**config.mk**
```make
export PLATFORM = ihp-sg13g2
export DESIGN_NAME = signed_extrema_tracker_flat
export DESIGN_NICKNAME = d
export VERILOG_FILES = /design/src/rtl/signed_extrema_tracker_pkg.sv /design/src/rtl/signed_extrema_tracker_if.sv /design/src/rtl/signed_extrema_tracker_cmp.sv /design/src/rtl/signed_extrema_tracker.sv /design/src/flat_wrapper.sv
export SDC_FILE = /design/constraint.sdc
export NUM_CORES = 1
export LEC_CHECK = 0
export BUFFER_PORTS_ARGS = -buffer_cell sg13g2_buf_2
export CORE_AREA = 20 20 83 86
export CTS_CLUSTER_DIAMETER = 200
export DETAILED_ROUTE_END_ITERATION = 10
export DIE_AREA = 0 0 103 106
export PLACE_DENSITY_LB_ADDON = 0.05
export SKIP_LAST_GASP = 1
export SYNTH_ARGS = -nofsm -noshare
export SYNTH_HDL_FRONTEND = slang
export SYNTH_SLANG_ARGS = --single-unit
```
**constraint.sdc**
```tcl
create_clock -name CLK -period 2.02 [get_ports CLK]
set_input_delay 0.202 -clock CLK [delete_from_list [all_inputs] [get_ports CLK]]
set_output_delay 0.202 -clock CLK [all_outputs]
set_load 0.02 [all_outputs]
```
**src/rtl/signed_extrema_tracker_pkg.sv**
```systemverilog
// Shared definitions for signed_extrema_tracker: FSM state encoding and the
// window count width helper used by the interface and the top.
package signed_extrema_tracker_pkg;

    typedef enum logic [1:0] {
        FIRST = 2'd0,
        ACCUM = 2'd1,
        DONE  = 2'd2
    } state_e;

    localparam logic [1:0] ST_FIRST = FIRST;
    localparam logic [1:0] ST_ACCUM = ACCUM;
    localparam logic [1:0] ST_DONE  = DONE;

    // Bits needed to hold window positions 0..window-1 (at least one bit).
    function automatic int cnt_width(input int window);
        int w;
        int v;
        w = 0;
        v = window - 1;
        while (v > 0) begin
            w = w + 1;
            v = v >> 1;
        end
        return (w < 1) ? 1 : w;
    endfunction

endpackage

```
**src/rtl/signed_extrema_tracker_if.sv**
```systemverilog
// Sample/result handshake bundle for signed_extrema_tracker.
// The MIN_IDX/MAX_IDX signals exist only when SIGNED_EXTREMA_INDEX_EN is defined.
interface signed_extrema_tracker_if #(
    parameter int WIDTH  = 4,
    parameter int WINDOW = 8
);
    import signed_extrema_tracker_pkg::*;

    logic [WIDTH-1:0] I;
    logic             IN_VALID;
    logic             IN_READY;
    logic [WIDTH-1:0] MIN;
    logic [WIDTH-1:0] MAX;
    logic             OUT_VALID;
    logic             OUT_READY;
`ifdef SIGNED_EXTREMA_INDEX_EN
    localparam int CW = cnt_width(WINDOW);
    logic [CW-1:0]    MIN_IDX;
    logic [CW-1:0]    MAX_IDX;
`endif

    modport master (
        output I,
        output IN_VALID,
        input  IN_READY,
        input  MIN,
        input  MAX,
        input  OUT_VALID,
        output OUT_READY
`ifdef SIGNED_EXTREMA_INDEX_EN
        ,
        input  MIN_IDX,
        input  MAX_IDX
`endif
    );

    modport slave (
        input  I,
        input  IN_VALID,
        output IN_READY,
        output MIN,
        output MAX,
        output OUT_VALID,
        input  OUT_READY
`ifdef SIGNED_EXTREMA_INDEX_EN
        ,
        output MIN_IDX,
        output MAX_IDX
`endif
    );

endinterface

```
**src/rtl/signed_extrema_tracker_cmp.sv**
```systemverilog
// Signed less-than: LT = msb(A - B) XOR overflow, valid across the full
// two's-complement range including the most-negative versus most-positive pair.
module signed_slt_cmp #(
    parameter int WIDTH = 4
) (
    input  logic [WIDTH-1:0] A,
    input  logic [WIDTH-1:0] B,
    output logic             LT
);

    logic [WIDTH-1:0] b_inv;
    logic [WIDTH-1:0] carry;
    logic             d_msb;
    logic             ovf;

    assign b_inv    = ~B;
    assign carry[0] = 1'b1;

    // Only the difference sign is needed, so the A + ~B + 1 chain is built from
    // carries alone and the sign bit is formed from the last carry.
    for (genvar gi = 0; gi < WIDTH - 1; gi++) begin : g_carry
        assign carry[gi+1] = (A[gi] & b_inv[gi]) | ((A[gi] ^ b_inv[gi]) & carry[gi]);
    end

    assign d_msb = A[WIDTH-1] ^ b_inv[WIDTH-1] ^ carry[WIDTH-1];
    assign ovf   = (A[WIDTH-1] != B[WIDTH-1]) && (d_msb != A[WIDTH-1]);
    assign LT    = d_msb ^ ovf;

endmodule

```
**src/rtl/signed_extrema_tracker.sv**
```systemverilog
// Windowed signed min/max tracker over a valid/ready stream.
// Optional MIN_IDX/MAX_IDX outputs are enabled by defining SIGNED_EXTREMA_INDEX_EN.
module signed_extrema_tracker
    import signed_extrema_tracker_pkg::*;
#(
    parameter int WIDTH  = 4,
    parameter int WINDOW = 8
) (
    input  logic                    CLK,
    input  logic                    RESETN,
    signed_extrema_tracker_if.slave bus
);

    localparam int CW = cnt_width(WINDOW);
    localparam logic [CW-1:0] CNT_LAST = CW'(WINDOW - 1);
    localparam logic [CW-1:0] CNT_ONE  = CW'(1);

    logic [1:0]       state_reg, state_next;
    logic [CW-1:0]    cnt_reg, cnt_next;
    logic [WIDTH-1:0] min_reg, min_next;
    logic [WIDTH-1:0] max_reg, max_next;
    logic             out_valid_reg, out_valid_next;

    logic             in_ready;
    logic             accept;
    logic             xfer;
    logic             lt_min;
    logic             lt_max;

    // Comparator 0 asks "I < MIN", comparator 1 asks "MAX < I".
    logic [WIDTH-1:0] cmp_a [2];
    logic [WIDTH-1:0] cmp_b [2];
    logic [1:0]       cmp_lt;

    assign cmp_a[0] = bus.I;
    assign cmp_b[0] = min_reg;
    assign cmp_a[1] = max_reg;
    assign cmp_b[1] = bus.I;

    for (genvar gi = 0; gi < 2; gi++) begin : g_cmp
        signed_slt_cmp #(.WIDTH(WIDTH)) u_cmp (
            .A  (cmp_a[gi]),
            .B  (cmp_b[gi]),
            .LT (cmp_lt[gi])
        );
    end

    assign lt_min = cmp_lt[0];
    assign lt_max = cmp_lt[1];

    // IN_READY is a pure decode of the state register.
    assign in_ready = (state_reg != ST_DONE);
    assign accept   = bus.IN_VALID && in_ready;
    assign xfer     = out_valid_reg && bus.OUT_READY;

    always_comb begin
        state_next     = state_reg;
        cnt_next       = cnt_reg;
        min_next       = min_reg;
        max_next       = max_reg;
        out_valid_next = out_valid_reg;
        case (state_reg)
            ST_FIRST: begin
                if (accept) begin
                    min_next   = bus.I;
                    max_next   = bus.I;
                    cnt_next   = CNT_ONE;
                    state_next = ST_ACCUM;
                end
            end
            ST_ACCUM: begin
                if (accept) begin
                    if (lt_min) begin
                        min_next = bus.I;
                    end
                    if (lt_max) begin
                        max_next = bus.I;
                    end
                    // The count may wrap on the final sample; it is unused in DONE.
                    cnt_next = cnt_reg + CNT_ONE;
                    if (cnt_reg == CNT_LAST) begin
                        state_next     = ST_DONE;
                        out_valid_next = 1'b1;
                    end
                end
            end
            ST_DONE: begin
                if (xfer) begin
                    state_next     = ST_FIRST;
                    out_valid_next = 1'b0;
                    cnt_next       = '0;
                end
            end
            default: begin
                state_next     = ST_FIRST;
                out_valid_next = 1'b0;
                cnt_next       = '0;
            end
        endcase
    end

    always_ff @(posedge CLK or negedge RESETN) begin
        if (!RESETN) begin
            state_reg     <= ST_FIRST;
            cnt_reg       <= '0;
            min_reg       <= '0;
            max_reg       <= '0;
            out_valid_reg <= 1'b0;
        end else begin
            state_reg     <= state_next;
            cnt_reg       <= cnt_next;
            min_reg       <= min_next;
            max_reg       <= max_next;
            out_valid_reg <= out_valid_next;
        end
    end

    assign bus.IN_READY  = in_ready;
    assign bus.MIN       = min_reg;
    assign bus.MAX       = max_reg;
    assign bus.OUT_VALID = out_valid_reg;

`ifdef SIGNED_EXTREMA_INDEX_EN
    logic [CW-1:0] min_idx_reg, min_idx_next;
    logic [CW-1:0] max_idx_reg, max_idx_next;

    // Each index records the window position of the sample that last set it.
    always_comb begin
        min_idx_next = min_idx_reg;
        max_idx_next = max_idx_reg;
        if (accept && (state_reg == ST_FIRST)) begin
            min_idx_next = '0;
            max_idx_next = '0;
        end else if (accept && (state_reg == ST_ACCUM)) begin
            if (lt_min) begin
                min_idx_next = cnt_reg;
            end
            if (lt_max) begin
                max_idx_next = cnt_reg;
            end
        end
    end

    always_ff @(posedge CLK or negedge RESETN) begin
        if (!RESETN) begin
            min_idx_reg <= '0;
            max_idx_reg <= '0;
        end else begin
            min_idx_reg <= min_idx_next;
            max_idx_reg <= max_idx_next;
        end
    end

    assign bus.MIN_IDX = min_idx_reg;
    assign bus.MAX_IDX = max_idx_reg;
`endif

endmodule

```
**src/flat_wrapper.sv**
```systemverilog
// flat-port wrapper written by rule: the top's interface ports become plain ports
module signed_extrema_tracker_flat import signed_extrema_tracker_pkg::*;
#(
    parameter int WIDTH  = 4,
    parameter int WINDOW = 8
)
  (CLK, RESETN, bus_I, bus_IN_VALID, bus_IN_READY, bus_MIN, bus_MAX, bus_OUT_VALID, bus_OUT_READY);
  signed_extrema_tracker_if #(.WIDTH(WIDTH), .WINDOW(WINDOW)) bus_i ();
  input  logic CLK;
  input  logic RESETN;
  input wire logic [$bits(bus_i.I)-1:0] bus_I;
  input wire logic [$bits(bus_i.IN_VALID)-1:0] bus_IN_VALID;
  output wire logic [$bits(bus_i.IN_READY)-1:0] bus_IN_READY;
  output wire logic [$bits(bus_i.MIN)-1:0] bus_MIN;
  output wire logic [$bits(bus_i.MAX)-1:0] bus_MAX;
  output wire logic [$bits(bus_i.OUT_VALID)-1:0] bus_OUT_VALID;
  input wire logic [$bits(bus_i.OUT_READY)-1:0] bus_OUT_READY;
  assign bus_i.I = bus_I;
  assign bus_i.IN_VALID = bus_IN_VALID;
  assign bus_IN_READY = bus_i.IN_READY;
  assign bus_MIN = bus_i.MIN;
  assign bus_MAX = bus_i.MAX;
  assign bus_OUT_VALID = bus_i.OUT_VALID;
  assign bus_i.OUT_READY = bus_OUT_READY;
  signed_extrema_tracker #(.WIDTH(WIDTH), .WINDOW(WINDOW)) u_core (.CLK(CLK), .RESETN(RESETN), .bus(bus_i));
endmodule
```
**ihp-sg13g2_excerpts/config.mk**
```make
# From ihp-sg13g2/config.mk (excerpt)
# The design's config.mk overrides what is set with ?=.
export DONT_USE_CELLS += \
sg13g2_lgcp_1 \
sg13g2_sighold \
sg13g2_slgcp_1 \
sg13g2_dfrbp_2
export IO_PLACER_V ?= Metal2
export IO_PLACER_H ?= Metal3
export CORE_MARGIN ?= 17.5
export PLACE_DENSITY ?= 0.65
export MIN_ROUTING_LAYER    ?= Metal2
export MAX_ROUTING_LAYER    ?= Metal5
```
**ihp-sg13g2_excerpts/tech.lef**
```lef
# From ihp-sg13g2/lef/sg13g2_tech.lef (excerpt)
LAYER Metal2
  TYPE ROUTING ;
  DIRECTION VERTICAL ;
  PITCH 0.48 ;
  WIDTH 0.20 ;
END Metal2
LAYER Metal3
  TYPE ROUTING ;
  DIRECTION HORIZONTAL ;
  PITCH 0.42 ;
  WIDTH 0.20 ;
END Metal3
LAYER Metal4
  TYPE ROUTING ;
  DIRECTION VERTICAL ;
  PITCH 0.48 ;
  WIDTH 0.20 ;
END Metal4
LAYER Metal5
  TYPE ROUTING ;
  DIRECTION HORIZONTAL ;
  PITCH 0.42 ;
  WIDTH 0.20 ;
END Metal5
# From ihp-sg13g2/lef/sg13g2_stdcell.lef (excerpt)
SITE CoreSite
  CLASS CORE ;
  SIZE 0.48 BY 3.78 ;
END CoreSite
```
**ihp-sg13g2_excerpts/setRC.tcl**
```tcl
# From ihp-sg13g2/setRC.tcl (excerpt)
# kohm/um and pF/um, for estimates until the routed wires are extracted.
set_layer_rc -layer Metal2 -resistance 2.53519E-03 -capacitance 1.69121E-04
set_layer_rc -layer Metal3 -resistance 1.54329E-03 -capacitance 1.82832E-04
set_layer_rc -layer Metal4 -resistance 6.31424E-04 -capacitance 1.66454E-04
set_layer_rc -layer Metal5 -resistance 6.84051E-04 -capacitance 8.57431E-05
set_wire_rc -signal -resistance 2.07259E-03 -capacitance 1.73072E-04
set_wire_rc -clock -resistance 2.48603E-03 -capacitance 1.44812E-04
```
**ihp-sg13g2_excerpts/cells.lib**
```liberty
/* An excerpt, not the whole library; the values are those that the flow read. It holds, for a
   selection of cell families, the type with the most total area after synthesis of the first run.
   Some cells of the worst setup path after synthesis of the first run are included. Delay tables
   are given for some arcs of that path. Other cells, attributes and tables are omitted. */
/* ihp-sg13g2/lib/sg13g2_stdcell_typ_1p20V_25C.lib */
library (sg13g2_stdcell_typ_1p20V_25C) {
  delay_model : table_lookup;
  capacitive_load_unit (1,pf);
  leakage_power_unit : "1pW";
  time_unit : "1ns";
  voltage_unit : "1V";
  nom_temperature : 25;
  nom_voltage : 1.2;
  operating_conditions (sg13g2_stdcell_typ_1p20V_25C) {
    process : 1;
    temperature : 25;
    voltage : 1.2;
  }
  lu_table_template (TIMING_DELAY_7x7ds1) {
    variable_1 : input_net_transition;
    variable_2 : total_output_net_capacitance;
  }
  cell (sg13g2_a21oi_1) {
    area : 9.072;
    pin (Y) {
      direction : "output";
      function : "!((A1*A2)+B1)";
      max_capacitance : 0.3;
      timing () {
        related_pin : "A2";
        timing_sense : negative_unate;
        timing_type : combinational;
        cell_rise (TIMING_DELAY_7x7ds1) {
          index_1 ("0.0186, 0.0966, 0.174, 0.3294, 0.6408, 1.263, 2.5074");
          index_2 ("0.001, 0.0234, 0.039, 0.0648, 0.108, 0.18, 0.3");
          values ( \
            "0.0549455, 0.186451, 0.276798, 0.42621, 0.675843, 1.09195, 1.7847", \
            "0.0831245, 0.219637, 0.310125, 0.459486, 0.709508, 1.12567, 1.81979", \
            "0.100136, 0.247476, 0.338835, 0.488364, 0.738427, 1.15533, 1.84734", \
            "0.12236, 0.296557, 0.393826, 0.546295, 0.796906, 1.21322, 1.90683", \
            "0.149599, 0.375366, 0.487611, 0.654506, 0.914106, 1.33362, 2.02739", \
            "0.180584, 0.486707, 0.627909, 0.826543, 1.11728, 1.56075, 2.26428", \
            "0.221985, 0.635455, 0.826465, 1.08257, 1.43728, 1.94731, 2.70578" \
          );
        }
      }
    }
    pin (A1) {
      direction : "input";
      capacitance : 0.00301392;
    }
    pin (A2) {
      direction : "input";
      capacitance : 0.00304949;
    }
    pin (B1) {
      direction : "input";
      capacitance : 0.00287829;
    }
  }
  cell (sg13g2_dfrbpq_1) {
    area : 48.9888;
    cell_leakage_power : 510.516;
    pin (Q) {
      direction : "output";
      function : "IQ";
      max_capacitance : 0.3;
      timing () {
        related_pin : "CLK";
        timing_sense : non_unate;
        timing_type : rising_edge;
        cell_rise (TIMING_DELAY_7x7ds1) {
          index_1 ("0.0186, 0.0966, 0.174, 0.3294, 0.6408, 1.263, 2.5074");
          index_2 ("0.001, 0.0234, 0.039, 0.0648, 0.108, 0.18, 0.3");
          values ( \
            "0.156312, 0.221556, 0.264872, 0.336742, 0.456284, 0.655461, 0.98727", \
            "0.193883, 0.259702, 0.303134, 0.374646, 0.494267, 0.693571, 1.02603", \
            "0.219552, 0.28525, 0.328671, 0.400172, 0.519756, 0.718981, 1.05283", \
            "0.258003, 0.323679, 0.367198, 0.438686, 0.558207, 0.75734, 1.0894", \
            "0.313349, 0.378983, 0.422406, 0.494019, 0.613563, 0.812697, 1.14462", \
            "0.389671, 0.455303, 0.498808, 0.570266, 0.689911, 0.889149, 1.22102", \
            "0.492522, 0.55849, 0.601935, 0.673454, 0.793027, 0.992345, 1.32417" \
          );
        }
      }
    }
    pin (CLK) {
      direction : "input";
      capacitance : 0.00276968;
    }
    pin (D) {
      direction : "input";
      capacitance : 0.00141962;
    }
    pin (RESET_B) {
      direction : "input";
      capacitance : 0.00508666;
    }
    ff (IQ,IQN) {
      clear : "RESET_B'";
      clocked_on : "CLK";
      next_state : "D";
    }
  }
  cell (sg13g2_mux2_1) {
    area : 18.144;
    cell_leakage_power : 246.339;
    pin (X) {
      direction : "output";
      function : "(!S*A0)+(S*A1)";
      max_capacitance : 0.3;
    }
    pin (A0) {
      direction : "input";
      capacitance : 0.00278055;
    }
    pin (A1) {
      direction : "input";
      capacitance : 0.00288461;
    }
    pin (S) {
      direction : "input";
      capacitance : 0.00505031;
    }
  }
  cell (sg13g2_nand2_1) {
    area : 7.2576;
    cell_leakage_power : 81.2456;
    pin (Y) {
      direction : "output";
      function : "!(A*B)";
      max_capacitance : 0.3;
    }
    pin (A) {
      direction : "input";
      capacitance : 0.00288593;
    }
    pin (B) {
      direction : "input";
      capacitance : 0.00297812;
    }
  }
  cell (sg13g2_o21ai_1) {
    area : 9.072;
    cell_leakage_power : 126.64;
    pin (Y) {
      direction : "output";
      function : "!((A1+A2)*B1)";
      max_capacitance : 0.3;
    }
    pin (A1) {
      direction : "input";
      capacitance : 0.00337155;
    }
    pin (A2) {
      direction : "input";
      capacitance : 0.0033406;
    }
    pin (B1) {
      direction : "input";
      capacitance : 0.00320963;
    }
  }
}
```
# The excerpt's cells in the synthesized netlist of the first run
synth_cell_usage:
  columns: ["cell_type", "n", "total_area_um2"]
  rows:
  - ["dfrbpq_1", 14, 685.8]
  - ["o21ai_1", 14, 127.0]
  - ["mux2_1", 4, 72.6]
  - ["nand2_1", 9, 65.3]
  - ["a21oi_1", 7, 63.5]
  - ["types not in the excerpt (14)", 38, 353.7]
  - ["all cells", 86, 1367.9]

# Cell delays on the worst setup path before layout of the first run
# OpenSTA, ideal clock, no wires.
synth_launch:
  kind: "register to register"
  launch_clock_arrival_ns: 0.0000
synth_arcs:
  columns: ["cell_type", "pins", "edge_in_out", "input_slew_ns", "load_pF", "arc_delay_ns", "t_out_ns"]
  rows:
  - ["dfrbpq_1", "CLK -> Q", "rise -> rise", 0.0000, 0.0251, 0.2172, 0.2172]
  - ["nor2b_1", "B_N -> Y", "rise -> rise", 0.1100, 0.0033, 0.1227, 0.3399]
  - ["o21ai_1", "B1 -> Y", "rise -> fall", 0.0472, 0.0027, 0.0460, 0.3859]
  - ["a21o_1", "A1 -> X", "fall -> fall", 0.0483, 0.0030, 0.1091, 0.4950]
  - ["a21oi_1", "A2 -> Y", "fall -> rise", 0.0278, 0.0153, 0.1426, 0.6376]
  - ["mux2_1", "S -> X", "rise -> fall", 0.1555, 0.0014, 0.1894, 0.8270]
synth_capture:
  t_arrival_ns: 0.8270
  required_ns: 1.8978
  setup_slack_ns: 1.0708

==> results.sh, run 1 <==
export IMPL_htree_num_levels=1
export IMPL_synth_avg_cell_area_um2=15.91
export IMPL_cap_viol_max_count=0
export IMPL_worst_ep_required_time_ns=2.09
export IMPL_hold_path_class="in2reg"
export IMPL_worst_setup_path_startpoint="u_core.state_reg[1]"
export IMPL_die_width_um=103
export IMPL_cts_made_buffers=3
export IMPL_drt_vias_per_instance=6.121
export IMPL_status="completed"
export IMPL_ant_nets=0
export IMPL_critical_path_max_stage_delay_ns=0.24
export IMPL_cpMaxStageDelayCell="sg13g2_dfrbpq_1"
export IMPL_holdBufCountCts=0
export IMPL_maxSlewHeadroom=0.9144
export IMPL_die_ar_um2=10920
export IMPL_critical_path_reg2reg_endpoint="u_core.bus.MAX[0]"
export IMPL_grt_pass1_wl_mm=4.053
export IMPL_syn_num_nets=94
export IMPL_timing_setup_tns_ns=0
export IMPL_ys_warn_count=1
export IMPL_sink_count_of_the_clock_tree=14
export IMPL_critPathTopFamily="compound AO/OA/AOI/OAI gates"
export IMPL_layout_min_cycle_time_ns=1.001
export IMPL_synth_area_um2=1368
export IMPL_tap_cells=0
export IMPL_num_rows=16
export IMPL_area_delta_synth_final_pct=13.66
export IMPL_synthCells=86
export IMPL_crit_arrival_ns=1.07
export IMPL_power_density_nw_per_um2=682.8
export IMPL_synth_lib_cells_used_distinct=19
export IMPL_drcViolationCount=0
export IMPL_ctsLongestPathBuffers=2
export IMPL_boundaryPins=18
export IMPL_critical_path_buf_inv_count=0
export IMPL_detailedRoute_firstPassIterationCount=4
export IMPL_globalRouteTotalUtil=0.03506
export IMPL_drt_wirelength_per_cell_um=23.36
export IMPL_tightest_slew_ns=0.2146
export IMPL_finalWirelength_mm=2.500
export IMPL_timing_max_transition_violations_final=0
export IMPL_clock_skew_ns=0.004220
export IMPL_fin_crit_sh=0.4956
export IMPL_post_route_cells_drive_above_1_share=0.2056
export IMPL_worstPathMaxFanout=6
export IMPL_die_h_um=106
export IMPL_timing_fmax_mhz=998.9
export IMPL_critical_path_endpoint_type="flop"
export IMPL_timing_critical_path_from_type="flop"
export IMPL_holdPathEnd="u_core.state_reg[0]"
export IMPL_pin_count_of_the_biggest_net_entering_global_routing=9
export IMPL_ffs_latches_synth=14
export IMPL_starting_density=0.3625
export IMPL_clkTransAtPathRegs_ns=0.08
export IMPL_fp_coreArea_um2=3774
export IMPL_worst_hold_launch="bus_IN_VALID"
export IMPL_vias=655
export IMPL_number_of_global_route_vias_before_repair=681
export IMPL_root_buffer="sg13g2_buf_2"
export IMPL_port_buffer_count=17
export IMPL_tritoncts_clock_tree="done"
export IMPL_timing_reg2reg_setup_slack_ns=1.02
export IMPL_worstSetupPathDepth=4
export IMPL_hold_slack_ns=0.1952
export IMPL_final_hold_viol_count=0
export IMPL_antenna_cells=0
export IMPL_post_cts_resized=0
export IMPL_gpl_final_weighted_congestion=0.4879
export IMPL_drv_fanout=0
export IMPL_rsz0062_at_grt="false"
export IMPL_detailed_place_hpwl_mm=2.008
export IMPL_post_cts_setup_inserts=0
export IMPL_remaining_global_route_overflow=0
export IMPL_synth_seq_area_share=0.5014
export IMPL_critical_path_cell_chain="nand2b_2 > a221oi_1 > a21o_1 > mux2_1"
export IMPL_antenna_found_initial=0
export IMPL_leakage_power_figure_nw=143.6
export IMPL_r2r_start="u_core.state_reg[1]"
export IMPL_timing_final_setup_violations=0
export IMPL_r2r_worst_path_cells=4
export IMPL_crit_path_kind="reg2reg"
export IMPL_num_nets_final=117
export IMPL_dr_first_iter_drc_count=32
export IMPL_hold_path_cell_count=2
export IMPL_clk_latency_ns=0.18
export IMPL_ir_worst_vdd_mv=2.535
-- worst register-to-register path, stage by stage (launching register included) --
cell             delay (ns)
sg13g2_dfrbpq_1        0.24
sg13g2_nand2b_2        0.17
sg13g2_a221oi_1        0.16
sg13g2_a21o_1          0.18
sg13g2_mux2_1          0.16
-- kinds of logic (layout without fill, tap and decap cells) --
logic type / Yosys count / after routing / share of synthesized area
simple gates: 29 / 29 / 0.1883
compound gates: 30 / 30 / 0.2187
mux: 4 / 4 / 0.05306
flops: 14 / 14 / 0.5014
buf+inv: 9 / 30 / 0.03847
-- synth_stat cells, drive strengths merged --
| library cell | number | share of area |
|---|---|---|
| a22oi | 4 | 0.032 |
| a221oi | 1 | 0.011 |
| nor2b | 3 | 0.023 |
| nor2 | 4 | 0.021 |
| o21ai | 14 | 0.093 |
| a21oi | 7 | 0.046 |
| inv | 8 | 0.032 |
| and2 | 2 | 0.013 |
| buf | 1 | 0.0066 |
| nand2 | 9 | 0.048 |
| a21o | 4 | 0.037 |
| and4 | 1 | 0.011 |
| mux2 | 4 | 0.053 |
| nand3b | 1 | 0.0093 |
| nand2b | 8 | 0.057 |
| nand3 | 1 | 0.0066 |
| dfrbpq | 14 | 0.50 |
-- through the flow --
stage               std cells  total power, W    util  cell area (um^2)  worst slack, ns
floorplan                  86       0.0008611       -              1368            1.071
CTS                       107        0.001073  0.4120              1555           0.9954
global route              107        0.001129  0.4120              1555           0.9211
global placement          104       0.0009908  0.4048              1528           0.9795
finish                    107        0.001062  0.4120              1555            1.019
detailed placement        104       0.0009916  0.4048              1528           0.9851
-- power breakdown --
group,switching (W),internal (W),total [W]
clock network,0.0000539,0.0000300,0.0000840
logic,0.000183,0.000175,0.000358
registers,0.0000805,0.000539,0.000620
total,0.000317,0.000744,0.00106
-- layer usage --
| metal | wire length [um] | vias up | share of wire | track usage |
|---|---|---|---|---|
| Metal4 | 31 | 0 | 0.012 | 0 |
| Metal1 | - | 351 | - | - |
| Metal3 | 1136 | 10 | 0.45 | 0.05365 |
| Metal5 | 0 | - | 0 | 0 |
| Metal2 | 1332 | 294 | 0.53 | 0.09241 |
-- cell type report --
type	count	area (um^2)
fill	248	2219
sequential	14	685.8
multi-input combinational	63	629.6
timing repair buffer	19	168.7
inverter	8	43.55
clock buffer	3	27.22
-- how the worst max path moves through the flow --
stage                        end  slack (ns)
6_report       u_core.bus.MAX[0]        1.02
5_1_grt             bus_IN_READY        0.92
3_3_place_gp   u_core.bus.MIN[1]        0.98
3_5_place_dp   u_core.bus.MIN[1]        0.99
2_1_floorplan  u_core.bus.MIN[1]        1.07
4_1_cts             bus_IN_READY         1.0
-- placed cells by master (no fill, tap or decap) --
master	count
sg13g2_and2_1	2
sg13g2_nor2b_2	1
sg13g2_o21ai_1	14
sg13g2_and4_1	1
sg13g2_buf_1	2
sg13g2_mux2_1	4
sg13g2_nand3_1	1
sg13g2_nand2b_1	7
sg13g2_nor2_1	4
sg13g2_dfrbpq_1	14
sg13g2_nand3b_1	1
sg13g2_a21oi_1	7
sg13g2_a21o_1	4
sg13g2_nor2b_1	2
sg13g2_a22oi_1	4
sg13g2_nand2b_2	1
sg13g2_buf_2	20
sg13g2_a221oi_1	1
sg13g2_inv_1	8
sg13g2_nand2_1	9
Power figures use the tool's default switching activity.
==> run 2, diff against run 1 <==
- clock period: 2.02 -> 1 ns (I/O delays scaled with it)
==> run 2 against run 1 <==
Compared with the run above:
- die area unchanged
- sequential share of layout area decreased by 1.7 points
- combinational power grew 120%
- via count increased by 3.2%
- count of clock-buffer cells in the layout is the same
- global-route usage down 0.096 points
- utilization is 2.1 points higher
- sequential cell count stayed put
- routed wire length up 1.9%
==> results.sh, run 2 (synthesis gave the netlist of run 1 again) <==
export IMPL_status="completed"
export IMPL_crit_arrival_ns=0.80
export IMPL_critical_path_max_stage_delay_ns=0.22
export IMPL_holdBufCountCts=0
export IMPL_port_buffer_count=17
export IMPL_critical_path_buf_inv_count=3
export IMPL_pin_count_of_the_biggest_net_entering_global_routing=9
export IMPL_maxSlewHeadroom=0.9347
export IMPL_leakage_power_figure_nw=138.5
export IMPL_drt_wirelength_per_cell_um=22.16
export IMPL_drcViolationCount=0
export IMPL_detailed_place_hpwl_mm=2.009
export IMPL_critical_path_endpoint_type="primary output"
export IMPL_crit_path_frequent_cell="sg13g2_buf_2"
export IMPL_die_width_um=103
export IMPL_num_rows=16
export IMPL_critPathTopFamily="buffers and inverters"
export IMPL_critical_path_cell_chain="buf_2 > buf_1 > nand2b_1 > buf_2"
export IMPL_starting_density=0.3625
export IMPL_multi_input_comb_area_um2=635.0
export IMPL_fp_coreArea_um2=3774
export IMPL_tritoncts_clock_tree="done"
export IMPL_detailedRoute_firstPassIterationCount=4
export IMPL_clk_latency_ns=0.18
export IMPL_tap_cells=0
export IMPL_tightest_slew_ns=0.1639
export IMPL_drt_vias_per_instance=5.878
export IMPL_root_buffer="sg13g2_buf_2"
export IMPL_ctsLongestPathBuffers=2
export IMPL_grt_pass1_wl_mm=4.075
export IMPL_finalNonFillerCells=115
export IMPL_hold_path_class="in2reg"
export IMPL_final_hold_viol_count=0
export IMPL_fin_crit_sh=0.8993
export IMPL_gpl_final_weighted_congestion=0.4886
export IMPL_sink_count_of_the_clock_tree=14
export IMPL_cpMaxStageDelayCell="sg13g2_dfrbpq_2"
export IMPL_timing_max_transition_violations_final=0
export IMPL_worstPathMaxFanout=6
export IMPL_clkTransAtPathRegs_ns=0.08
export IMPL_mostFrequentLayoutCells="sg13g2_buf_2, sg13g2_o21ai_1, sg13g2_dfrbpq_1"
export IMPL_worst_ep_required_time_ns=0.90
export IMPL_timing_fmax_mhz=1112
export IMPL_timing_critical_path_from_type="flop"
export IMPL_ir_worst_vdd_mv=5.191
export IMPL_antenna_found_initial=0
export IMPL_ant_nets=0
export IMPL_layout_min_cycle_time_ns=0.8993
export IMPL_timing_setup_tns_ns=0
export IMPL_finalWirelength_mm=2.548
export IMPL_drv_fanout=0
export IMPL_area_delta_synth_final_pct=19.36
export IMPL_dp_cells=109
export IMPL_cap_viol_max_count=0
export IMPL_boundaryPins=18
export IMPL_antenna_cells=0
export IMPL_filler_cell_count=251
export IMPL_htree_num_levels=1
export IMPL_cts_made_buffers=3
export IMPL_fin_ws_ns=0.1007
export IMPL_final_common_cell="sg13g2_buf_2"
export IMPL_rsz0062_at_grt="false"
export IMPL_remaining_global_route_overflow=0
export IMPL_die_h_um=106
export IMPL_die_ar_um2=10920
export IMPL_num_nets_final=125
export IMPL_dr_first_iter_drc_count=51
export IMPL_power_density_nw_per_um2=1341
export IMPL_globalRouteTotalUtil=0.03410
export IMPL_timing_final_setup_violations=0
export IMPL_dpl_worst_slack_ns=0.05690
export IMPL_vias=676
export IMPL_power_w=0.002190
export IMPL_number_of_global_route_vias_before_repair=660
export IMPL_post_route_cells_drive_above_1_share=0.2696
export IMPL_clock_skew_ns=0.006149
export IMPL_crit_path_kind="reg2out"
export IMPL_register_cell_area_after_layout_um2=693.1
==> run 2: changes by cell type in the layout (fill, tap and decap cells not counted) <==
cell | before | now
sg13g2_buf_1 | 2 | 6
sg13g2_buf_2 | 20 | 24
sg13g2_dfrbpq_1 | 14 | 10
sg13g2_dfrbpq_2 | 0 | 4
sg13g2_a21oi_1 | 7 | 6
sg13g2_a21oi_2 | 0 | 1
==> run 2: worst reg2reg max path, delay by kind of cell, from the launching register on <==
family          cells  stage delay, ns
mux                 1            0.18
simple gates        1            0.11
compound gates      3            0.29
flops               1            0.21
==> run 2: power by group <==
part / switching (W) / total (W) / internal, W
Combinational: 0.000393 / 0.000775 / 0.000383
Sequential: 0.000142 / 0.00124 / 0.00110
Clock: 0.000113 / 0.000174 / 0.0000607
Total: 0.000648 / 0.00219 / 0.00154
==> run 2: worst paths after layout <==
kind | start | end | slack [ns] | cells after the start
max in group asynchronous | RESETN | u_core.cnt_reg[2] | 0.63 | 2
worst min register to register | u_core.cnt_reg[2] | u_core.cnt_reg[2] | 0.32 | 2
worst max-delay path | u_core.state_reg[0] | bus_IN_READY | 0.10 | 4
worst min-delay path | bus_IN_VALID | u_core.state_reg[0] | 0.08 | 2
min in group asynchronous | RESETN | u_core.bus.MAX[0] | 0.17 | 1
worst max register to register | u_core.bus.MIN[0] | u_core.bus.MIN[2] | 0.10 | 5
==> run 2: timing repair <==
| action | 4_1_cts | 5_1_grt |
|---|---|---|
| setup buffers | 0 | 3 |
| resized for setup | 0 | 7 |
| endpoints found under the setup margin | 0 | 9 |
==> run 2: final cells by class <==
cell class,instances,share of cell area
timing repair buffer,27,0.1433
clock buffer,3,0.01667
inverter,8,0.02667
sequential,14,0.4244
multi-input combinational,63,0.3889
==> run 2: stage by stage <==
stage               area, um^2    util  hold slack, ns
floorplan                 1368       -          0.1714
global placement          1568  0.4154          0.2818
detailed placement        1568  0.4154          0.2787
CTS                       1595  0.4226         0.07754
global route              1633  0.4327         0.06845
finish                    1633  0.4327         0.08471
==> run 2: metal layers <==
metal	track usage	vias up	wire, um
Metal4	0	0	79
Metal2	0.08736	297	1319
Metal3	0.05398	12	1150
Metal5	0	-	0
Metal1	-	367	-
==> run 3, diff against run 2 <==
--- a/config.mk
+++ b/config.mk
@@ -8,4 +8,5 @@
 export BUFFER_PORTS_ARGS = -buffer_cell sg13g2_buf_2
 export CORE_AREA = 20 20 83 86
+export CTS_BUF_LIST = sg13g2_buf_8
 export CTS_CLUSTER_DIAMETER = 200
 export DETAILED_ROUTE_END_ITERATION = 10
==> constraint.sdc (replaced) <==
create_clock -name CLK -period 1 [get_ports CLK]
set_input_delay 0.2 -clock CLK [delete_from_list [all_inputs] [get_ports CLK]]
set_output_delay 0.2 -clock CLK [all_outputs]
set_load 0.02 [all_outputs]
==> run 3 against run 2 <==
Compared with the run above:
- largest power group unchanged
- sequential cell count did not move
- via count is 0.15% higher
- fmax fell by 2.8%
- global-route usage rose by 0.067 points
- critical endpoint is now u_core.bus.MIN[2]
- sequential share of layout area is 2.1 points lower
- design area increased by 4.2%
- cell count is 4.3% higher
- clock skew down 0.0047 ns
==> results.sh, run 3 (synthesis gave the netlist of run 1 again) <==
export IMPL_post_route_cells_drive_above_1_share=0.2167
export IMPL_final_common_cell="sg13g2_buf_2"
export IMPL_layout_min_cycle_time_ns=0.9249
export IMPL_die_width_um=103
export IMPL_worst_ep_required_time_ns=1.01
export IMPL_htree_num_levels=1
export IMPL_detailed_place_hpwl_mm=2.082
export IMPL_tap_cells=0
export IMPL_status="completed"
export IMPL_die_ar_um2=10920
export IMPL_post_route_util=0.4510
export IMPL_clock_skew_ns=0.001485
export IMPL_wl_metal4_um=46
export IMPL_sink_count_of_the_clock_tree=14
export IMPL_timing_reg2reg_setup_slack_ns=0.08
export IMPL_critical_path_reg2reg_endpoint="u_core.bus.MIN[2]"
export IMPL_drt_vias_per_instance=5.642
export IMPL_finalWirelength_mm=2.584
export IMPL_num_nets_final=130
export IMPL_worstPathMaxFanout=3
export IMPL_pin_count_of_the_biggest_net_entering_global_routing=9
export IMPL_ant_nets=0
export IMPL_tritoncts_clock_tree="done"
export IMPL_cts_made_buffers=3
export IMPL_dr_wl_metal3_mm=1.093
export IMPL_worst_setup_path_startpoint="u_core.bus.MIN[0]"
export IMPL_drcViolationCount=0
export IMPL_tightest_slew_ns=0.1621
export IMPL_timing_max_transition_violations_final=0
export IMPL_worstSetupEndpoint="u_core.bus.MIN[2]"
export IMPL_r2r_start="u_core.bus.MIN[0]"
export IMPL_hold_path_class="in2reg"
export IMPL_wl_metal2_mm=1.444
export IMPL_crit_arrival_ns=0.93
export IMPL_ctsLongestPathBuffers=2
export IMPL_critical_path_endpoint_type="flop"
export IMPL_leakage_power_figure_nw=135.5
export IMPL_antenna_found_initial=0
export IMPL_power_w=0.002358
export IMPL_hold_path_cell_count=2
export IMPL_holdBufCountCts=0
export IMPL_number_of_global_route_vias_before_repair=685
export IMPL_power_density_nw_per_um2=1386
export IMPL_area_delta_synth_final_pct=24.40
export IMPL_root_buffer="sg13g2_buf_8"
export IMPL_cap_viol_max_count=0
export IMPL_port_buffer_count=17
export IMPL_antenna_cells=0
export IMPL_vias=677
export IMPL_boundaryPins=18
export IMPL_clk_latency_ns=0.13
export IMPL_timing_fmax_mhz=1081
export IMPL_drt_wirelength_per_cell_um=21.53
export IMPL_dr_first_iter_drc_count=22
export IMPL_timing_final_setup_violations=0
export IMPL_fin_crit_sh=0.9249
export IMPL_final_hold_viol_count=0
export IMPL_starting_density=0.3625
export IMPL_timing_critical_path_from_type="flop"
export IMPL_remaining_global_route_overflow=0
export IMPL_clkTransAtPathRegs_ns=0.03
export IMPL_fp_coreArea_um2=3774
export IMPL_die_h_um=106
export IMPL_mostFrequentLayoutCells="sg13g2_buf_2, sg13g2_o21ai_1, sg13g2_dfrbpq_1"
export IMPL_maxSlewHeadroom=0.9354
export IMPL_detailedRoute_firstPassIterationCount=4
export IMPL_r2r_worst_path_cells=5
export IMPL_ir_worst_vdd_mv=19.33
export IMPL_grt_pass1_wl_mm=4.111
export IMPL_filler_cell_count=245
export IMPL_gpl_final_weighted_congestion=0.4890
export IMPL_crit_path_kind="reg2reg"
export IMPL_drv_fanout=0
export IMPL_num_rows=16
export IMPL_globalRouteTotalUtil=0.03478
## run 3: how the worst min path moves through the flow
stage,endpoint,slack (ns),from
after detailed placement,u_core.cnt_reg[2],0.30,u_core.cnt_reg[2]
after floorplan,u_core.state_reg[0],0.27,bus_IN_VALID
after global routing,u_core.state_reg[0],0.26,bus_IN_VALID
final,u_core.state_reg[0],0.25,bus_IN_VALID
after CTS,u_core.state_reg[0],0.24,bus_IN_VALID
after global placement,u_core.cnt_reg[2],0.29,u_core.cnt_reg[2]
## run 3: what timing repair did
| action | in CTS | in global routing |
|---|---|---|
| endpoints found under the hold margin | 0 | 0 |
| setup buffers | 0 | 3 |
| endpoints found under the setup margin | 0 | 4 |
| resized for setup | 0 | 2 |
## run 3: critical path: stages (launching register included)
cell and delay (ns):
sg13g2_dfrbpq_1 0.19, sg13g2_nor2b_1 0.11, sg13g2_o21ai_1 0.05, sg13g2_a21o_1 0.11, sg13g2_a21oi_1 0.15, sg13g2_mux2_1 0.19
## run 3: layout make-up
type	instances	area, um^2	area share
Sequential cell	14	685.8	0.4030
Clock buffer	3	70.76	0.04158
Multi-Input combinational cell	63	633.2	0.3721
Timing Repair Buffer	32	268.5	0.1578
Inverter	8	43.55	0.02559
## run 3: power breakdown
part / switching (W) / internal (W)
registers: 0.000158 / 0.00110
clock network: 0.000126 / 0.000221
logic: 0.000374 / 0.000379
## run 3: metal layers
layer   part of all wire  global-route usage
Metal5                 0                   0
Metal4             0.018                   0
Metal3              0.42             0.05102
Metal2              0.56             0.09471
## run 3: per-stage QoR
stage | setup TNS, ns | cells | instance area (um^2) | hold WS [ns] | setup WS (ns)
floorplan | 0 | 86 | 1368 | 0.2714 | 0.05077
global placement | 0 | 114 | 1604 | 0.2891 | 0.008521
detailed placement | 0 | 114 | 1604 | 0.3041 | 0.006280
CTS | 0 | 117 | 1675 | 0.2406 | 0.05934
global route | -0.005818 | 120 | 1702 | 0.2601 | -0.005818
finish | 0 | 120 | 1702 | 0.2482 | 0.07509
